==> src/rtl/hpram_cmd_arbiter.sv <==
// hpram_cmd_arbiter
//   Shares the single HyperRAM memory-interface command port between a write
//   requester and a read requester (same dma clock). One burst at a time,
//   round-robin between the two, fixed idle gap after every burst, and no
//   traffic at all until the memory reports init_calib.
//
// Optional feature macro: HPARB_TIMEOUT_EN
//   defined     : read bursts that do not complete within RD_TIMEOUT cycles of
//                 cmd_en set sticky O_r_err and release the port.
//   not defined : RD_WAIT waits indefinitely, O_r_err tied low.
//
// Ports
//   I_clk, I_rst_n            clock, asynchronous active-low reset
//   I_init_calib              memory ready
//   I_w_req/I_w_addr/O_w_ack  write request handshake (req held until ack)
//   O_w_dreq/I_w_data         write beat strobe and FWFT write data
//   I_r_req/I_r_addr/O_r_ack  read request handshake (req held until ack)
//   O_r_valid/O_r_data        registered read beats
//   O_r_err                   sticky read timeout flag
//   O_cmd/O_cmd_en/O_addr     memory command port (0=write, 1=read)
//   O_wr_data/O_data_mask     memory write data, mask always 0
//   I_rd_valid/I_rd_data      memory read return
module hpram_cmd_arbiter #(
  parameter int unsigned ADDR_W     = 22,
  parameter int unsigned DATA_W     = 32,
  parameter int unsigned BEATS      = 4,
  parameter int unsigned CMD_GAP    = 4,
  parameter int unsigned RD_TIMEOUT = 255
) (
  input  logic                  I_clk,
  input  logic                  I_rst_n,
  input  logic                  I_init_calib,
  input  logic                  I_w_req,
  input  logic [ADDR_W-1:0]     I_w_addr,
  output logic                  O_w_ack,
  output logic                  O_w_dreq,
  input  logic [DATA_W-1:0]     I_w_data,
  input  logic                  I_r_req,
  input  logic [ADDR_W-1:0]     I_r_addr,
  output logic                  O_r_ack,
  output logic                  O_r_valid,
  output logic [DATA_W-1:0]     O_r_data,
  output logic                  O_r_err,
  output logic                  O_cmd,
  output logic                  O_cmd_en,
  output logic [ADDR_W-1:0]     O_addr,
  output logic [DATA_W-1:0]     O_wr_data,
  output logic [DATA_W/8-1:0]   O_data_mask,
  input  logic                  I_rd_valid,
  input  logic [DATA_W-1:0]     I_rd_data
);

  localparam int unsigned BCNT_W = $clog2(BEATS + 1);
  localparam int unsigned GCNT_W = $clog2(CMD_GAP + 1);

  if (BEATS < 1 || CMD_GAP < 1 || RD_TIMEOUT < 1) begin : g_bad_param
    $error("hpram_cmd_arbiter: BEATS, CMD_GAP and RD_TIMEOUT must all be >= 1");
  end

  typedef enum logic [1:0] {IDLE, WR_BURST, RD_WAIT, GAP} state_t;

  state_t              state;
  logic [BCNT_W-1:0]   beat_cnt;
  logic [GCNT_W-1:0]   gap_cnt;
  logic                last_rd;     // last grant went to the read side
  logic                grant_w_c;
  logic                grant_r_c;
  logic                rd_last_c;
  logic                tmo_c;

  // Round-robin pick: on a tie the side that did not win last time goes
  always_comb begin
    grant_w_c = 1'b0;
    grant_r_c = 1'b0;
    if (state == IDLE && I_init_calib) begin
      grant_w_c = I_w_req && (!I_r_req || last_rd);
      grant_r_c = I_r_req && !grant_w_c;
    end
  end

  assign rd_last_c   = (state == RD_WAIT) && I_rd_valid &&
                       (beat_cnt == BCNT_W'(BEATS - 1));
  assign O_wr_data   = O_w_dreq ? I_w_data : '0;
  assign O_data_mask = '0;

`ifdef HPARB_TIMEOUT_EN
  localparam int unsigned TMR_W = $clog2(RD_TIMEOUT + 1);

  logic [TMR_W-1:0] rd_tmr;

  // Timer is 0 on the cmd_en cycle (first RD_WAIT cycle); a completing beat wins
  assign tmo_c = (state == RD_WAIT) && !rd_last_c &&
                 (rd_tmr == TMR_W'(RD_TIMEOUT - 1));

  // Read watchdog and sticky error flag
  always_ff @(posedge I_clk or negedge I_rst_n) begin
    if (!I_rst_n) begin
      rd_tmr  <= '0;
      O_r_err <= 1'b0;
    end else begin
      rd_tmr <= (state == RD_WAIT) ? rd_tmr + TMR_W'(1) : '0;
      if (tmo_c) begin
        O_r_err <= 1'b1;
      end
    end
  end
`else
  assign tmo_c   = 1'b0;
  assign O_r_err = 1'b0;
`endif

  // Arbiter FSM with registered command/handshake outputs
  always_ff @(posedge I_clk or negedge I_rst_n) begin
    if (!I_rst_n) begin
      state     <= IDLE;
      beat_cnt  <= '0;
      gap_cnt   <= '0;
      last_rd   <= 1'b1;
      O_cmd_en  <= 1'b0;
      O_cmd     <= 1'b0;
      O_addr    <= '0;
      O_w_ack   <= 1'b0;
      O_r_ack   <= 1'b0;
      O_w_dreq  <= 1'b0;
      O_r_valid <= 1'b0;
      O_r_data  <= '0;
    end else begin
      O_cmd_en  <= 1'b0;
      O_w_ack   <= 1'b0;
      O_r_ack   <= 1'b0;
      // Read beats are forwarded only while a read burst is outstanding
      O_r_valid <= (state == RD_WAIT) && I_rd_valid;
      if (state == RD_WAIT && I_rd_valid) begin
        O_r_data <= I_rd_data;
      end

      unique case (state)
        IDLE: begin
          if (grant_w_c) begin
            O_cmd_en <= 1'b1;
            O_cmd    <= 1'b0;
            O_addr   <= I_w_addr;
            O_w_ack  <= 1'b1;
            O_w_dreq <= 1'b1;
            beat_cnt <= '0;
            last_rd  <= 1'b0;
            state    <= WR_BURST;
          end else if (grant_r_c) begin
            O_cmd_en <= 1'b1;
            O_cmd    <= 1'b1;
            O_addr   <= I_r_addr;
            O_r_ack  <= 1'b1;
            beat_cnt <= '0;
            last_rd  <= 1'b1;
            state    <= RD_WAIT;
          end
        end

        WR_BURST: begin
          if (beat_cnt == BCNT_W'(BEATS - 1)) begin
            O_w_dreq <= 1'b0;
            gap_cnt  <= '0;
            state    <= GAP;
          end else begin
            beat_cnt <= beat_cnt + BCNT_W'(1);
          end
        end

        RD_WAIT: begin
          if (I_rd_valid) begin
            beat_cnt <= beat_cnt + BCNT_W'(1);
          end
          if (rd_last_c || tmo_c) begin
            gap_cnt <= '0;
            state   <= GAP;
          end
        end

        GAP: begin
          if (gap_cnt == GCNT_W'(CMD_GAP - 1)) begin
            state <= IDLE;
          end else begin
            gap_cnt <= gap_cnt + GCNT_W'(1);
          end
        end
      endcase
    end
  end

endmodule
==> config.mk <==
export PLATFORM = ihp-sg13g2
export DESIGN_NAME = hpram_cmd_arbiter
export DESIGN_NICKNAME = d
export VERILOG_FILES = /design/src/rtl/hpram_cmd_arbiter.sv
export SDC_FILE = /design/constraint.sdc
export NUM_CORES = 1
export LEC_CHECK = 0
export BUFFER_PORTS_ARGS = -buffer_cell sg13g2_buf_2
export CELL_PAD_IN_SITES_DETAIL_PLACEMENT = 1
export CELL_PAD_IN_SITES_GLOBAL_PLACEMENT = 1
export CORE_MARGIN = 20
export CORE_UTILIZATION = 34
export CTS_BUF_LIST = sg13g2_buf_4 sg13g2_buf_8 sg13g2_buf_16
export DETAILED_ROUTE_END_ITERATION = 10
export GPL_TIMING_DRIVEN = 0
export MAX_ROUTING_LAYER = Metal4
export PLACE_DENSITY_LB_ADDON = 0.1
export SYNTH_ARGS = -nofsm -noshare
export SYNTH_HDL_FRONTEND = slang
export SYNTH_SLANG_ARGS = --single-unit
==> constraint.sdc <==
create_clock -name I_clk -period 1.3 [get_ports I_clk]
set_input_delay 0.26 -clock I_clk [delete_from_list [all_inputs] [get_ports I_clk]]
set_output_delay 0.26 -clock I_clk [all_outputs]
set_load 0.005 [all_outputs]
==> results.toml, run 1 <==
[outcome]
status = "finished, violations left"
violations = "max-fanout violations, negative setup slack"

[finish]
multi_input_area_um2 = 1900
fillers = 1039
fin_util_pct = 60.0
area_growth_pct = 70.5
register_area_um2 = 3380
antenna_cells = 0
fin_nets = 723
drive_gt1_share_pct = 40.1
stdcell_area_um2 = 9620
finalNonFillerCells = 618

[worst_setup_path]
worstSetupStartpoint = "O_w_dreq$_DFFE_PN0P_"
worstSetupStartpointType = "flip-flop"
endpoint_kind = "primary output"
cp_slowest_stage_delay_ps = 240
timing.rr.start = "state[0]$_DFFE_PN0P_"
reg2regPathDepth = 6
cp.arrival_ps = 1050
path_cells = "buf_8 -> buf_16 -> and2_1 -> buf_2"
crit_type = "flip-flop to primary output"
required_ps = 1040
worstPathMaxFanout = 8
r2r_slack_ps = 110
reg2reg_to = "O_r_data[0]$_DFFE_PN0P_"
worst_path_max_delay_cell = "dfrbpq_2"

[route]
drc_errors = 0
route.metal4.wl_um = 59
drt_iter0_drc = 70
wl_per_cell_um = 31.9
dr_wl_metal3_um = 8430
drtPass1Iterations = 4
ant_nets = 0
drt-metal2-wl_um = 11200
wirelength_um = 19700
dr_total_vias = 3223
vias_per_cell = 5.22
dr.max_layer_used = "Metal4"

[power_and_ir_drop]
vdd_drop_max_mv = 37.4
p_clk_share_pct = 26.3
combPwrFrac_pct = 28.7
power.share.sequential_pct = 45.0
p_per_area_nw_per_um2 = 1060
intPower_mw = 7.82
power_switching_mw = 2.40
p_leak_nw = 432
p_total_mw = 10.2
p_sw_share_pct = 23.5

[yosys]
synth_top_flop_cell = "dfrbpq_1"
netlist_instances = 293
synth_top_cell_by_area = "dfrbpq_1"
netlist.area_leader.share_pct = 59.9
synth_area_um2 = 5640
avgSynthCellArea_um2 = 19.3
ys_seq_area_share_pct = 59.9
ys_ff_latch = 69
yosysUniqueCellTypes = 28
synth_warnings = 1
synthTopCellsByArea = "dfrbpq_1, mux2_1, and2_1"

[clock_tree]
clock_path_buffers = 2
clock_sinks = 69
root_buffer = "buf_4"
cts_tree = "built"
clk_latency_ps = 450
cts.clk_slew.worst_paths_ps = 30
h-tree-depth = 4
cts_buffers = 17

[grt]
grt_first_pass_wirelength_um = 27600
antenna_found_initial = 0
gr-total-overflow = 0
grt_max_degree = 17
grt_usage_pct = 12.4
grt_pass1_vias = 3492

[timing]
fmax_mhz = 765
worst_pin_slew_ps = 322
finalClockSkew_ps = 2.46
fin_hold_ws_ps = 14.3
period_share_pct = 101
drv_fanout = 1
hold_violations = 0
tns_ps = -14.5
fin_ws_ps = -7.46
grt_setup_unrepaired = "true"
period_needed_ps = 1310
setup_viol = 2
timing.final.max_slew_violations = 0
slew_headroom_pct = 87.2

[floorplan]
die-width_um = 169
core-area_um2 = 16000
dieArea_um2 = 28500
row_count = 33
n_tap_cell = 0
ios = 211
start_util_pct = 35.2
fp.dieH_um = 169

[placement]
port_buffers = 205
post-place-ws_ps = -110
placedCellCount = 528
dpl-instance-area_um2 = 7720
hpwl_um = 14300
gp_congestion = 0.733

[hold_path]
hold-path-endpoint = "O_addr[2]$_DFFE_PN0P_"
hold_path_depth = 3
hp-start = "I_w_addr[2]"
hold_path.class = "input pin to flip-flop"

[flow_run]
cap_violations = 0
-- synthesized netlist by cell type, types with 2 or more instances --
cell type and number:
buf_2 3, nand2_1 21, nand3b_1 3, a22oi_1 24
a21oi_1 22, dfrbpq_1 69, inv_1 28, and2_1 36
nor2_1 3, nand3_1 2, mux2_1 33, buf_1 17
o21ai_1 13, buf_8 2, nor2b_1 3, nand2b_1 2
-- kinds of logic (layout without fill, tap and decap cells) --
group / count (synthesis) / after routing / share of synthesized area, %
and+or+nand+nor: 77 / 77 / 12.1
DFF: 69 / 69 / 59.9
AOI/OAI and AO/OA: 61 / 61 / 10.7
buffers and inverters: 51 / 372 / 6.33
muxes: 33 / 33 / 10.6
other: 1 / 5 / 0.129
xor gates and xnor gates: 1 / 1 / 0.257
-- cells in the final DEF (no fill, tap or decap) --
cell type / instances
o21ai_1: 13
buf_1: 37
dfrbpq_1: 67
nand3_1: 2
a221oi_1: 1
nor4_1: 1
and2_1: 36
buf_4: 1
nor2_1: 3
inv_1: 39
nand3b_1: 3
mux2_1: 33
nand2b_1: 2
a22oi_1: 24
or3_1: 1
dfrbpq_2: 2
or2_1: 1
nor2b_1: 3
nand2_1: 21
a21oi_1: 22
xor2_1: 1
inv_2: 1
tielo: 5
buf_2: 219
buf_16: 19
nor2_2: 1
buf_8: 5
nand4_1: 1
nor3_1: 1
and4_1: 1
dlygate4sd3_1: 51
a21o_1: 1
-- timing repair --
action                     CTS  global route
setup endpoints to repair   67            48
setup buffers                3             9
hold buffers                47             4
resized for setup           20             9
hold endpoints to repair    46             4
pin swaps                    2             2
-- critical path: cells and delay by family, from the launching register on --
| kind | cells | cell delay (ps) |
|---|---|---|
| simple gates | 1 | 100 |
| buf+inv | 3 | 260 |
| flops | 1 | 240 |
-- area by class of cell --
type	instances	share of cell area, %
flip-flops and latches	69	35.2
repair buffers	294	32.2
multi-input cells	172	19.7
clock buffers	17	7.69
plain buffers	21	2.49
inverters	29	1.66
clock inverters	11	0.622
tie cells	5	0.377
-- registers in the layout (all words and copies together), names as in the netlist --
register / count
O_addr: 22
O_cmd: 1
O_cmd_en: 1
O_r_ack: 1
O_r_data: 32
O_r_valid: 1
O_w_ack: 1
O_w_dreq: 1
beat_cnt: 3
gap_cnt: 3
last_rd: 1
state: 2
-- metal layers --
metal | vias up | GRT usage [%]
Metal4 | 0 | 0
Metal5 | - | -
Metal2 | 1527 | 22.9
Metal1 | 1676 | -
Metal3 | 20 | 13.8
-- power by group through the flow --
| stage | logic (mW) | registers [mW] | clock network, mW |
|---|---|---|---|
| 2_1_floorplan | 1.17 | 4.54 | 0 |
| 4_1_cts | 2.86 | 4.59 | 2.73 |
| 5_1_grt | 3.21 | 4.68 | 2.82 |
| 3_5_place_dp | 2.56 | 4.58 | 0 |
| 6_report | 2.93 | 4.60 | 2.69 |
| 3_3_place_gp | 2.45 | 4.55 | 0 |
-- worst max-delay path by stage --
stage	cells past startpoint	slack, ps	to
after floorplan	6	340	O_addr[11]$_DFFE_PN0P_
after global placement	1	-120	O_r_data[11]$_DFFE_PN0P_
after detailed placement	7	-110	O_addr[19]$_DFFE_PN0P_
after CTS	4	-20	O_wr_data[2]
after global routing	4	-70	O_wr_data[2]
final	4	-7	O_wr_data[2]
Note: power is estimated with default switching activity, not from simulation.
==> run 2: changes to the inputs <==
Settings changed: SETUP_SLACK_MARGIN from default to 0.2, SKIP_CTS_REPAIR_TIMING from default to 1.
==> run 2 against run 1 <==
Effect of this change:
- the run still ends with max-fanout violations, negative setup slack unresolved
- die area is the same
- register-to-register slack gained 30 ps
- sequential power is essentially flat
- final area grew 6.9%
- first-iteration DRC count grew 64%
- flip-flop and latch count is the same
- global-route usage shrank 1.0 points
- sequential share of layout area shrank 2.2 points
- critical path depth grew 1
- highest routed layer unchanged
==> results.toml, run 2 (synthesis gave the netlist of run 1 again) <==
[grt]
grt_usage_pct = 11.4
grt_max_degree = 17
antenna_found_initial = 0
gr-total-overflow = 0
grt_pass1_vias = 3261
grt_first_pass_wirelength_um = 25300

[worst_setup_path]
endpoint_kind = "primary output"
reg2regPathDepth = 9
required_ps = 1040
crit_type = "flip-flop to primary output"
worstSetupStartpointType = "flip-flop"
cp.arrival_ps = 1040
worstPathMaxFanout = 8

[power_and_ir_drop]
p_per_area_nw_per_um2 = 1040
p_leak_nw = 407
vdd_drop_max_mv = 34.9

[route]
wl_per_cell_um = 33.4
drtPass1Iterations = 4
vias_per_cell = 5.32
dr_wl_metal3_um = 8630
route.metal4.wl_um = 234
drt-metal2-wl_um = 12500
wirelength_um = 21300
dr_total_vias = 3404
drc_errors = 0
drt_iter0_drc = 115
ant_nets = 0

[finish]
fin_nets = 745
area_growth_pct = 82.2
largest_reg_flops = 32
antenna_cells = 0
top_register = "O_r_data"
final_common_cell = "buf_2"
fin_util_pct = 64.1
drive_gt1_share_pct = 42.7
stdcell_area_um2 = 10300
layout_common_cells = "buf_2, dfrbpq_1, dlygate4sd3_1, buf_1, inv_1"
finalNonFillerCells = 640
top_regs = "O_r_data x32, O_addr x22"

[floorplan]
start_util_pct = 35.2
n_tap_cell = 0
fp.dieH_um = 169
core-area_um2 = 16000
die-width_um = 169
row_count = 33
dieArea_um2 = 28500
ios = 211

[timing]
timing.final.max_slew_violations = 0
period_needed_ps = 1300
fin_hold_ws_ps = 10.6
fin_ws_ps = -0.588
hold_violations = 0
finalClockSkew_ps = 3.50
fmax_mhz = 769
grt_setup_unrepaired = "true"
drv_fanout = 1
period_share_pct = 100
worst_pin_slew_ps = 323
slew_headroom_pct = 87.1
setup_viol = 1

[clock_tree]
cts_tree = "built"
clock_sinks = 69
cts_buffers = 17
clock_path_buffers = 2
clk_latency_ps = 450
h-tree-depth = 4
root_buffer = "buf_4"
cts.clk_slew.worst_paths_ps = 40

[placement]
dpl-instance-area_um2 = 7720
gp_congestion = 0.733
port_buffers = 205
hpwl_um = 14300
placedCellCount = 528

[hold_path]
hold_path_depth = 3
hold_path.class = "input pin to flip-flop"

[flow_run]
cap_violations = 0

[outcome]
status = "finished, violations left"
violations = "max-fanout violations, negative setup slack"
[run 2: changes by cell type in the layout (fill, tap and decap cells not counted), moves of 4 or more]
| cell | previous run | this run |
|---|---|---|
| a21oi_1 | 22 | 12 |
| a21oi_2 | 0 | 10 |
| buf_16 | 19 | 25 |
| buf_2 | 219 | 215 |
| buf_8 | 5 | 15 |
| dlygate4sd3_1 | 51 | 56 |
[run 2: through the flow]
step	TNS, ps	power, mW	setup WS (ps)
finish	-0.588	10.7	-0.588
floorplan	0	5.71	337
global route	-993	11.1	-59.3
detailed placement	-2940	7.14	-110
global placement	-6490	7.00	-122
CTS	-8070	9.89	-239
[run 2: where the power goes]
part           switching [mW]  total [mW]  internal (mW)
sequential              0.384        4.59           4.21
clock                   0.797        2.70           1.90
combinational            1.35        3.36           2.01
[run 2: final timing paths]
kind	start	endpoint	slack (ps)
max in group asynchronous	I_rst_n	O_r_data[19]$_DFFE_PN0P_	520
worst max register to register	state[1]$_DFFE_PN0P_	O_addr[11]$_DFFE_PN0P_	140
min in group asynchronous	I_rst_n	O_r_data[3]$_DFFE_PN0P_	190
worst min-delay path	I_w_addr[1]	O_addr[1]$_DFFE_PN0P_	10
worst max-delay path	O_w_dreq$_DFFE_PN0P_	O_wr_data[2]	-0.6
worst min register to register	gap_cnt[2]$_DFFE_PN0P_	gap_cnt[2]$_DFFE_PN0P_	280
[run 2: layer usage]
layer / vias up / track usage, % / part of all wire [%]
Metal1: 1726 / - / -
Metal5: - / - / 0
Metal3: 45 / 13.3 / 40
Metal2: 1633 / 20.1 / 58
Metal4: 0 / 0 / 1.1
[run 2: critical path, stage by stage (launching register included)]
cell	delay [ps]
dfrbpq_2	190
buf_8	80
buf_8	70
buf_16	70
and2_1	90
buf_2	80
[run 2: area by class of cell]
class,instances,area [um^2]
buffer,22,337
clock buffer,17,740
clock inverter,11,59.9
fill,1000,5760
inverter,29,160
multi-input combinational,172,1950
sequential,69,3390
tie,5,36.3
timing repair buffer,315,3610
==> run 3: changes to the inputs <==
Settings changed: SETUP_SLACK_MARGIN 0.2 to 0.4.
==> run 3 against run 2 <==
Effect of this change:
- the run still ends with max-fanout violations, negative setup slack unresolved
- worst hold slack better by 7.8 ps
- fmax is 1.1% lower
- sequential share of layout area is 2.2 points lower
- setup slack worse by 15 ps
- flip-flop and latch count stayed put
- non-clock buffer count is 50 higher
- total power is 7.9% higher
- first-iteration DRC count is 57% higher
- critical path depth stayed put
- core utilization is 5.4 points higher
- clock-buffer cell count stayed put
- largest cell class unchanged
==> results.toml, run 3 (synthesis gave the netlist of run 1 again) <==
[outcome]
status = "finished, violations left"
violations = "max-fanout violations, negative setup slack"

[floorplan]
dieArea_um2 = 28500
start_util_pct = 35.2
fp.dieH_um = 169
row_count = 33
ios = 211
core-area_um2 = 16000
n_tap_cell = 0
die-width_um = 169

[route]
vias_per_cell = 5.20
ant_nets = 0
wirelength_um = 22400
drc_errors = 0
drt_iter0_drc = 181
drtPass1Iterations = 4
dr_total_vias = 3585
wl_per_cell_um = 32.4

[clock_tree]
cts_tree = "built"
clock_path_buffers = 2
clk_latency_ps = 460
clock_sinks = 69
root_buffer = "buf_4"
h-tree-depth = 4
cts_buffers = 17
cts.clk_slew.worst_paths_ps = 30

[finish]
antenna_cells = 0
layout_common_cells = "buf_2, buf_1, dlygate4sd3_1, dfrbpq_1, inv_1"
finalNonFillerCells = 690
drive_gt1_share_pct = 46.2
final_common_cell = "buf_2"
largest_reg_flops = 32
fillers = 946
area_growth_pct = 97.6
top_regs = "O_r_data x32, O_addr x22"
fin_nets = 795
top_register = "O_r_data"

[worst_setup_path]
endpoint_kind = "primary output"
worst_path_max_delay_cell = "dfrbpq_2"
cp_common_cell = "buf_8"
worstSetupStartpointType = "flip-flop"
crit_type = "flip-flop to primary output"
required_ps = 1040
path_cells = "buf_8 -> buf_8 -> buf_16 -> and2_1 -> buf_2"
worstPathMaxFanout = 8
cp_slowest_stage_delay_ps = 190
cp.arrival_ps = 1060

[placement]
hpwl_um = 14200
post-place-ws_ps = -112
port_buffers = 205
placedCellCount = 529
gp_congestion = 0.682

[timing]
fmax_mhz = 760
grt_setup_unrepaired = "true"
hold_violations = 0
worst_pin_slew_ps = 329
slew_headroom_pct = 86.9
fin_ws_ps = -15.4
setup_viol = 2
drv_fanout = 1
period_needed_ps = 1320
tns_ps = -29.3
finalClockSkew_ps = 8.51
period_share_pct = 101
timing.final.max_slew_violations = 0

[grt]
gr-total-overflow = 0
grt_pass1_vias = 3290
grt_max_degree = 17
grt_usage_pct = 11.1
antenna_found_initial = 0
grt_first_pass_wirelength_um = 24700

[power_and_ir_drop]
p_per_area_nw_per_um2 = 1030
p_leak_nw = 365
vdd_drop_max_mv = 12.0
p_total_mw = 11.5

[flow_run]
cap_violations = 0

[hold_path]
hold_path.class = "input pin to flip-flop"
-- run 3: cell types whose count changed in the layout (fill, tap and decap cells not counted), sizes merged --
cell	delta
buf	+43
dlygate4sd3	+7
-- run 3: metal layers --
| layer | wire, um | GRT usage, % | vias to the layer above |
|---|---|---|---|
| Metal4 | 385 | 0 | 0 |
| Metal3 | 7840 | 11.8 | 59 |
| Metal2 | 14100 | 21.4 | 1700 |
| Metal5 | 0 | - | - |
| Metal1 | - | - | 1826 |
-- run 3: final timing paths --
check                                             from                endpoint  slack [ps]  cells after the start
worst max-delay path              O_w_dreq$_DFFE_PN0P_           O_wr_data[23]         -20                      5
min in group asynchronous                      I_rst_n  gap_cnt[2]$_DFFE_PN0P_         150                      2
max in group asynchronous                      I_rst_n   O_addr[0]$_DFFE_PN0P_         540                      4
worst max register to register    state[0]$_DFFE_PN0P_  O_addr[10]$_DFFE_PN0P_         210                      8
worst min register to register  gap_cnt[2]$_DFFE_PN0P_  gap_cnt[2]$_DFFE_PN0P_         280                      2
worst min-delay path                      I_r_addr[20]  O_addr[20]$_DFFE_PN0P_          20                      3
-- run 3: final cells by class --
cell class / instances / area, um^2 / area share, %
repair buffers: 365 / 4260 / 38.2
tie cells: 5 / 36.3 / 0.325
plain buffers: 22 / 419 / 3.76
flip-flops and latches: 69 / 3420 / 30.7
clock inverters: 11 / 59.9 / 0.537
inverters: 29 / 165 / 1.48
clock buffers: 17 / 740 / 6.64
multi-input cells: 172 / 2050 / 18.4
-- run 3: worst max-delay path, delay by kind of cell, from the launching register on --
family	cells	cell delay (ps)
flops	1	190
buf+inv	4	310
simple gates	1	90
-- run 3: through the flow --
step | area, um^2 | util [%] | hold WS [ps]
after floorplan | 5700 | - | 246
after global placement | 7560 | 47.1 | 256
after detailed placement | 7750 | 48.3 | 266
after CTS | 8550 | 53.3 | -40.2
after global routing | 11200 | 69.5 | -2.73
final | 11200 | 69.5 | 18.4
-- run 3: report_power, final --
part | internal, mW | switching [mW] | total (mW)
sequential | 4.27 | 0.408 | 4.68
combinational | 2.53 | 1.58 | 4.10
clock | 1.90 | 0.819 | 2.72
